<file path="src/rtl/enet_bus_arbiter.sv">
// ============================================================================
// Module   : enet_bus_arbiter
// Purpose  : Grants the shared DM9000A command port to one requester at a time
//            and muxes the owner's command fields onto the controller.
//            Define ENET_ARB_RR_EN for round-robin selection (default: fixed
//            priority, lowest index wins).
// Revision : 1.0 - initial release
// ============================================================================
`default_nettype none

module enet_bus_arbiter #(
  parameter int N    = 3,
  parameter int IDXW = 2
) (
  input  logic            Clock,
  input  logic            Reset,
  input  logic [N-1:0]    req_in,
  input  logic [8*N-1:0]  addr_in,
  input  logic [16*N-1:0] dataw_in,
  input  logic [3*N-1:0]  delay_in,
  input  logic [N-1:0]    start_comm_in,
  input  logic            enet_controller_rdy_in,
  output logic [N-1:0]    grant_out,
  output logic [7:0]      enet_addr_out,
  output logic [15:0]     enet_dataw_out,
  output logic [2:0]      enet_delay_out,
  output logic            enet_start_comm_out,
  output logic [IDXW-1:0] owner_out,
  output logic            busy_out
);

  typedef enum logic [1:0] {
    ST_IDLE    = 2'd0,
    ST_GRANTED = 2'd1,
    ST_RELEASE = 2'd2
  } state_t;

  localparam logic [IDXW-1:0] c_OWNER_RST = IDXW'(N - 1);

  state_t          r_state;
  state_t          w_state_nxt;
  logic [N-1:0]    r_grant;
  logic [N-1:0]    w_grant_nxt;
  logic [IDXW-1:0] r_owner;
  logic [IDXW-1:0] w_owner_nxt;
  logic [IDXW-1:0] w_winner;
  logic            w_owner_req;

`ifdef ENET_ARB_RR_EN
  // Search starts just past the last owner, so the previous owner ranks last.
  always_comb begin : p_select
    int  idx;
    logic found;
    idx      = 0;
    found    = 1'b0;
    w_winner = '0;
    for (int k = 1; k <= N; k++) begin
      idx = (int'(r_owner) + k) % N;
      if (!found && req_in[idx]) begin
        w_winner = IDXW'(idx);
        found    = 1'b1;
      end
    end
  end
`else
  always_comb begin : p_select
    w_winner = '0;
    for (int i = N - 1; i >= 0; i--) begin
      if (req_in[i]) w_winner = IDXW'(i);
    end
  end
`endif

  // The grant is one-hot on the owner, so this picks req_in[owner].
  assign w_owner_req = |(req_in & r_grant);

  always_comb begin : p_next
    w_state_nxt = r_state;
    w_grant_nxt = r_grant;
    w_owner_nxt = r_owner;
    case (r_state)
      ST_IDLE: begin
        if (|req_in) begin
          w_owner_nxt = w_winner;
          w_grant_nxt = N'(1) << w_winner;
          w_state_nxt = ST_GRANTED;
        end
      end
      ST_GRANTED: begin
        if (!w_owner_req) begin
          w_grant_nxt = '0;
          w_state_nxt = ST_RELEASE;
        end
      end
      ST_RELEASE: begin
        if (enet_controller_rdy_in) w_state_nxt = ST_IDLE;
      end
      default: begin
        w_grant_nxt = '0;
        w_state_nxt = ST_IDLE;
      end
    endcase
  end

  always_ff @(posedge Clock) begin : p_state
    if (Reset) begin
      r_state <= ST_IDLE;
      r_grant <= '0;
      r_owner <= c_OWNER_RST;
    end else begin
      r_state <= w_state_nxt;
      r_grant <= w_grant_nxt;
      r_owner <= w_owner_nxt;
    end
  end

  // AND-OR mux on the one-hot grant; all zero whenever no grant is held.
  always_comb begin : p_mux
    enet_addr_out  = '0;
    enet_dataw_out = '0;
    enet_delay_out = '0;
    for (int i = 0; i < N; i++) begin
      if (r_grant[i]) begin
        enet_addr_out  = enet_addr_out  | addr_in[8*i +: 8];
        enet_dataw_out = enet_dataw_out | dataw_in[16*i +: 16];
        enet_delay_out = enet_delay_out | delay_in[3*i +: 3];
      end
    end
  end

  assign enet_start_comm_out = |(start_comm_in & r_grant);
  assign grant_out           = r_grant;
  assign owner_out           = r_owner;
  assign busy_out            = (r_state == ST_GRANTED) || (r_state == ST_RELEASE);

endmodule

`default_nettype wire

</file>
<file path="config.mk">
export PLATFORM = ihp-sg13g2
export DESIGN_NAME = enet_bus_arbiter
export DESIGN_NICKNAME = d
export VERILOG_FILES = /design/src/rtl/enet_bus_arbiter.sv
export SDC_FILE = /design/constraint.sdc
export NUM_CORES = 1
export LEC_CHECK = 0
export BUFFER_PORTS_ARGS = -buffer_cell sg13g2_buf_2
export CORE_MARGIN = 24
export CORE_UTILIZATION = 35
export DETAILED_ROUTE_END_ITERATION = 7
export GPL_ROUTABILITY_DRIVEN = 0
export PLACE_DENSITY_LB_ADDON = 0.2
export SETUP_SLACK_MARGIN = 0.1
export SLEW_MARGIN = 10
export SYNTH_ARGS = -nofsm -noshare
export SYNTH_HDL_FRONTEND = slang
export SYNTH_SLANG_ARGS = --single-unit
</file>
<file path="constraint.sdc">
create_clock -name Clock -period 0.84 [get_ports Clock]
set_input_delay 0.084 -clock Clock [delete_from_list [all_inputs] [get_ports Clock]]
set_output_delay 0.084 -clock Clock [all_outputs]
set_load 0.05 [all_outputs]
</file>
==> impl_metrics.csv, run 1 <==
group,metric,value,unit
layout,area_delta_synth_final,113,%
worst_setup_path,cp_max_fo,7,
synthesis,synth-seq-cells,7,
worst_setup_path,r2r_slack,-0.02,ns
floorplanning,dieWidth,114,µm
outcome,run_status,"finished, violations left",
worst_setup_path,critPathCaptureType,"output pin",
grt,grt-ovfl-total,0,
synthesis,ys.warnings.count,1,
place,pre_cts_ws,0.0379,ns
layout,fin_area,3250,µm²
sta,drv_fanout,0,
synthesis,synth_comb_area_leader,"compound AO/OA/AOI/OAI gates",
grt,grt_pass1_wl,10.7,mm
power,cellPowerDensity,449,nW/µm²
sta,hold_viol,0,
grt,grt_max_degree,9,
worst_setup_path,crit_type,"register to output pin",
layout,final_nets,383,
outcome,violations,"negative setup slack",
synthesis,synth_top_area_share,22.5,%
worst_setup_path,critPathCapture,"enet_dataw_out[0]",
route,route.detailed.drc,0,
worst_setup_path,cp-startpoint,"grant_out[0]$_SDFFE_PP0P_",
place,dpl_cell_area,2690,µm²
route,wl_per_cell,28.3,µm
sta,timing.slew.headroom,93.3,%
sta,rsz0062_at_grt,"true",
worst_setup_path,crit-reg2reg-launch,"grant_out[0]$_SDFFE_PP0P_",
synthesis,synth_area,1530,µm²
clocking,cts_sinks,7,
route,antenna_left,0,
clocking,cts_root_buf,"buf_2",
synthesis,synth_top_cells_by_area,"dfrbpq_1 (22%), a22oi_1 (21%), o21ai_1 (20%)",
worst_setup_path,reg2reg_depth,5,
synthesis,synthTopCellsByCount,"o21ai_1 (34), inv_1 (31), a22oi_1 (30)",
worst_setup_path,cp_data_arrival_time,0.83,ns
layout,fillers,172,
grt,grt_antenna_before_repair,0,
grt,track_usage,7.86,%
synthesis,netlist_instances,139,
floorplanning,die-area,13000,µm²
floorplanning,rows,16,
worst_hold_path,hold_class,"primary input to register",
route,drt_wl_total,8.26,mm
floorplanning,boundaryPins,124,
route,num_vias,1584,
flow_run,cap_violations,0,
synthesis,yosysMostFrequentCell,"o21ai_1",
grt,grt_pass1_vias,1479,
sta,maxSlewViolCount,0,
clocking,clk_path_buf_depth,2,
grt,busiest_layer,"Metal2",
floorplanning,core_area,3980,µm²
sta,whs,0.108,ns
sta,min_period_over_period,108,%
floorplanning,initial_core_util,38.4,%
synthesis,synth_compound_area_share,46.0,%
synthesis,ys.flop_type,"dfrbpq_1",
sta,setup_tns,-1.19,ns
layout,drive_gt1_share,54.5,%
synthesis,yosysSeqAreaShare,22.5,%
sta,finalCriticalPeriod,0.910,ns
worst_setup_path,cp_cell_sequence,"buf_2, a22oi_1, o21ai_1, buf_4",
route,drt_iter0_markers,121,
clocking,numCtsBuffers,3,
route,via_per_inst,5.42,
power,p_leak,81.5,nW
synthesis,avgSynthCellArea,11.0,µm²
synthesis,synth-xor-area-share,0.951,%
clocking,clkTransAtPathRegs,0.05,ns
clocking,ctsHoldBuffers,0,
route,drt_first_pass_iters,4,
synthesis,ys_types,21,
synthesis,synthSimpleGateAreaFrac,10.6,%
layout,insertedDiodeCount,0,
grt,use_metal4,0,%
worst_setup_path,startpoint_type,"register",
floorplanning,taps,0,
clocking,clk_latency,0.15,ns
clocking,htree_levels,1,
grt,metal3_usage,12.5,%
worst_setup_path,crit_required,0.76,ns
worst_setup_path,slowest_stage,"dfrbpq_2",
place,dp_cells,271,
place,hpwlAfterDp,6.59,mm
synthesis,synthMuxAreaShare,0,%
worst_setup_path,crit_path_max_incr_delay,0.26,ns
sta,fin_ws,-0.0702,ns
layout,fin_cells,292,
sta,setup_viol,31,
sta,skew,0.00104,ns
place,io_buffer_count,123,
sta,worst_slew_pin_slew,0.169,ns
power,vdd_drop_max,0.00604,V
sta,max_freq,1100,MHz
clocking,cts_tree,"built",
floorplanning,die_h,114,µm
grt,gr-usage-metal2,19.8,%
synthesis,yosys.area.top_type,"dfrbpq_1",
worst_setup_path,r2r-end,"grant_out[1]$_SDFFE_PP0P_",
cell families after synthesis:
kind of cell    after synthesis
compound gates               71
buf+inv                      42
simple gates                 17
flops                         7
xor+xnor                      1
other cells                   1
cell type report:
cell class	count	area (µm²)	area share (%)
Multi-Input combinational cell	89	916	28.2
Clock buffer	3	27.2	0.837
Clock inverter	1	5.44	0.167
Inverter	32	181	5.58
Sequential cell	7	352	10.8
Timing Repair Buffer	153	1720	52.9
Tie cell	7	50.8	1.56
layout by cell type, fill, tap and decap left out:
master    count
nor4_1        1
nand2_2       2
inv_4         1
and4_1        1
a21oi_2       2
nor3_1        1
inv_1        31
buf_8        10
a22oi_1      30
nand3_1       1
nand2_1       2
buf_4        32
o21ai_1      34
a221oi_1      1
nor2_2        4
buf_16        1
tiehi         7
buf_2       100
nor2_1        1
nand3b_1      2
dfrbpq_2      5
nor4_2        1
buf_1        13
inv_2         1
nor2b_1       1
xor2_1        1
a21oi_1       4
dfrbpq_1      2
per-stage QoR:
stage	util [%]	power [W]
floorplan	-	0.000898
global placement	67.7	0.00114
detailed placement	67.7	0.00114
CTS	77.9	0.00139
global route	81.8	0.00153
finish	81.8	0.00146
how the worst min path moves through the flow:
stage                     cells past startpoint   from  slack [ns]                   endpoint
after global placement                        2  Reset        0.25  owner_out[0]$_SDFFE_PP0P_
after CTS                                     2  Reset         0.1  grant_out[1]$_SDFFE_PP0P_
final                                         2  Reset        0.11    r_state[1]$_SDFFE_PP0P_
after global routing                          2  Reset        0.10    r_state[1]$_SDFFE_PP0P_
after floorplan                               1  Reset        0.14  owner_out[0]$_SDFFE_PP0P_
after detailed placement                      2  Reset        0.25  grant_out[1]$_SDFFE_PP0P_
registers in the layout, indices dropped and copies added, names as in the netlist:
signal,count
r_state,2
owner_out,2
grant_out,3
per-layer routing:
| layer | wire, µm | vias up |
|---|---|---|
| Metal1 | - | 795 |
| Metal2 | 4470 | 732 |
| Metal3 | 3600 | 57 |
| Metal4 | 196 | 0 |
| Metal5 | 0 | - |
where the power goes:
| group | switching (W) | internal, W |
|---|---|---|
| sequential | 0.0000253 | 0.000487 |
| clock | 0.0000769 | 0.0000740 |
| combinational | 0.000431 | 0.000367 |
| total | 0.000533 | 0.000928 |
critical path, delay by kind of cell (launching register included):
kind | cells | cell delay [ns]
compound gates | 2 | 0.15
buf+inv | 2 | 0.27
flops | 1 | 0.26
timing repair:
action | CTS | global route
gates resized for setup | 51 | 14
endpoints found under the setup margin | 34 | 36
setup buffers | 11 | 6
pin swaps | 7 | 11
Note: power is estimated with default switching activity, not from simulation.
==> inputs of run 2 (changes only) <==
--- a/config.mk
+++ b/config.mk
@@ -7,7 +7,8 @@
 export LEC_CHECK = 0
 export BUFFER_PORTS_ARGS = -buffer_cell sg13g2_buf_2
 export CORE_MARGIN = 24
-export CORE_UTILIZATION = 35
+export CORE_UTILIZATION = 25
+export CTS_BUF_LIST = sg13g2_buf_8
 export DETAILED_ROUTE_END_ITERATION = 7
 export GPL_ROUTABILITY_DRIVEN = 0
 export PLACE_DENSITY_LB_ADDON = 0.2
==> run 2 against run 1 <==
The flow still finishes with violations (negative setup slack). First-iteration DRC count down 14%. Global-route usage down 1.4 points. Sequential power about the same. Die area up 22%. Clock power up 140%. Sequential share of layout area up 0.23 points. Final area down 2.1%. Maximum frequency up 7.0%.
==> impl_metrics.csv, run 2 (synthesis results as in run 1) <==
group,metric,value,unit
clocking,htree_levels,1,
floorplanning,taps,0,
worst_setup_path,crit_required,0.76,ns
sta,skew,0.000176,ns
floorplanning,rows,20,
layout,fin_cells,289,
worst_hold_path,hold_start,"Reset",
layout,drive_gt1_share,56.1,%
layout,insertedDiodeCount,0,
sta,rsz0062_at_grt,"true",
route,antenna_left,0,
clocking,cts_sinks,7,
route,route.detailed.drc,0,
floorplanning,die-area,15900,µm²
route,drt_wl_total,7.97,mm
route,via_per_inst,5.14,
power,total_power,0.00165,W
route,wl_per_cell,27.6,µm
sta,worst_slew_pin_slew,0.183,ns
power,vdd_drop_max,0.00607,V
worst_setup_path,startpoint_type,"register",
worst_setup_path,cp_max_fo,7,
worst_hold_path,hold_class,"primary input to register",
floorplanning,dieWidth,126,µm
clocking,cts_root_buf,"buf_8",
sta,finalCriticalPeriod,0.851,ns
power,p_leak,191,nW
power,cellPowerDensity,518,nW/µm²
outcome,run_status,"finished, violations left",
worst_setup_path,cp-startpoint,"grant_out[2]$_SDFFE_PP0P_",
sta,maxSlewViolCount,0,
floorplanning,initial_core_util,26.0,%
place,dp_cells,278,
worst_setup_path,crit-reg2reg-launch,"grant_out[2]$_SDFFE_PP0P_",
sta,hold_viol,0,
grt,grt_pass1_vias,1439,
clocking,cts_tree,"built",
route,drt_first_pass_iters,4,
layout,final_nets,380,
layout,layout_common_cells,"buf_2 (104), o21ai_1 (34), buf_4 (33)",
sta,drv_fanout,0,
flow_run,cap_violations,0,
outcome,violations,"negative setup slack",
layout,final_common_cell,"buf_2",
route,num_vias,1485,
grt,grt_antenna_before_repair,0,
sta,min_period_over_period,101,%
grt,grt-ovfl-total,0,
place,hpwlAfterDp,6.74,mm
clocking,clk_path_buf_depth,2,
sta,timing.slew.headroom,92.7,%
clocking,ctsHoldBuffers,0,
sta,fin_ws,-0.0108,ns
worst_setup_path,cp_data_arrival_time,0.77,ns
clocking,numCtsBuffers,3,
sta,setup_viol,3,
grt,grt_pass1_wl,11.0,mm
layout,largest_register_ffs,3,
grt,track_usage,6.47,%
clocking,clkTransAtPathRegs,0.02,ns
clocking,clk_latency,0.12,ns
floorplanning,core_area,5880,µm²
grt,grt_max_degree,9,
worst_setup_path,critPathCaptureType,"output pin",
worst_setup_path,crit_type,"register to output pin",
place,io_buffer_count,123,
sta,max_freq,1180,MHz
floorplanning,boundaryPins,124,
floorplanning,die_h,126,µm
layout,area_delta_synth_final,108,%
route,drt_iter0_markers,104,
[run 2: changes by cell type in the layout (fill, tap and decap cells not counted), sizes merged]
cell,previous run,this run
buf,156,153
[run 2: worst paths after layout]
path / end / depth (start not counted) / slack, ns
hold reg to reg: owner_out[0]$_SDFFE_PP0P_ / 2 / 0.30
setup reg to reg: grant_out[1]$_SDFFE_PP0P_ / 5 / 0.03
hold / removal: owner_out[0]$_SDFFE_PP0P_ / 2 / 0.13
setup / recovery: enet_addr_out[6] / 4 / -0.01
[run 2: power by group]
part	internal, W	switching [W]	total [W]
clock network	0.000266	0.000100	0.000366
registers	0.000489	0.0000217	0.000511
logic	0.000353	0.000420	0.000773
total	0.00111	0.000542	0.00165
[run 2: repair_timing]
item	in CTS	in global routing
setup buffers	4	3
gates cloned	0	0
endpoints found under the hold margin	0	0
pin swaps	8	14
gates resized for setup	57	11
endpoints found under the setup margin	34	37
[run 2: metal layers]
layer	wire [µm]	GRT usage, %
Metal2	4600	18.1
Metal3	3120	8.92
Metal4	258	0
Metal5	0	0
[run 2: worst max-delay path, cell delays in order (launching register included)]
cell      delay [ns]
dfrbpq_2        0.22
buf_4           0.13
a22oi_1         0.08
o21ai_1         0.06
buf_4           0.16
[run 2: cell type report]
class | instances | area (µm²)
clock buffers | 3 | 70.8
clock inverters | 1 | 5.44
fillers | 379 | 2690
inverters | 32 | 185
multi-input cells | 89 | 922
flip-flops and latches | 7 | 352
tie cells | 7 | 50.8
repair buffers | 150 | 1600
[run 2: metrics by stage]
| stage | TNS [ns] | setup WS (ns) | utilization (%) | hold WS [ns] | instance area (µm²) |
|---|---|---|---|---|---|
| 2_1_floorplan | -2.31 | -0.115 | - | 0.137 | 1650 |
| 3_3_place_gp | 0 | 0.0707 | 46.3 | 0.257 | 2720 |
| 3_5_place_dp | 0 | 0.0687 | 46.3 | 0.251 | 2720 |
| 4_1_cts | -0.0835 | -0.0117 | 52.8 | 0.125 | 3100 |
| 5_1_grt | -1.50 | -0.0742 | 54.2 | 0.135 | 3180 |
| 6_report | -0.0206 | -0.0108 | 54.2 | 0.132 | 3180 |
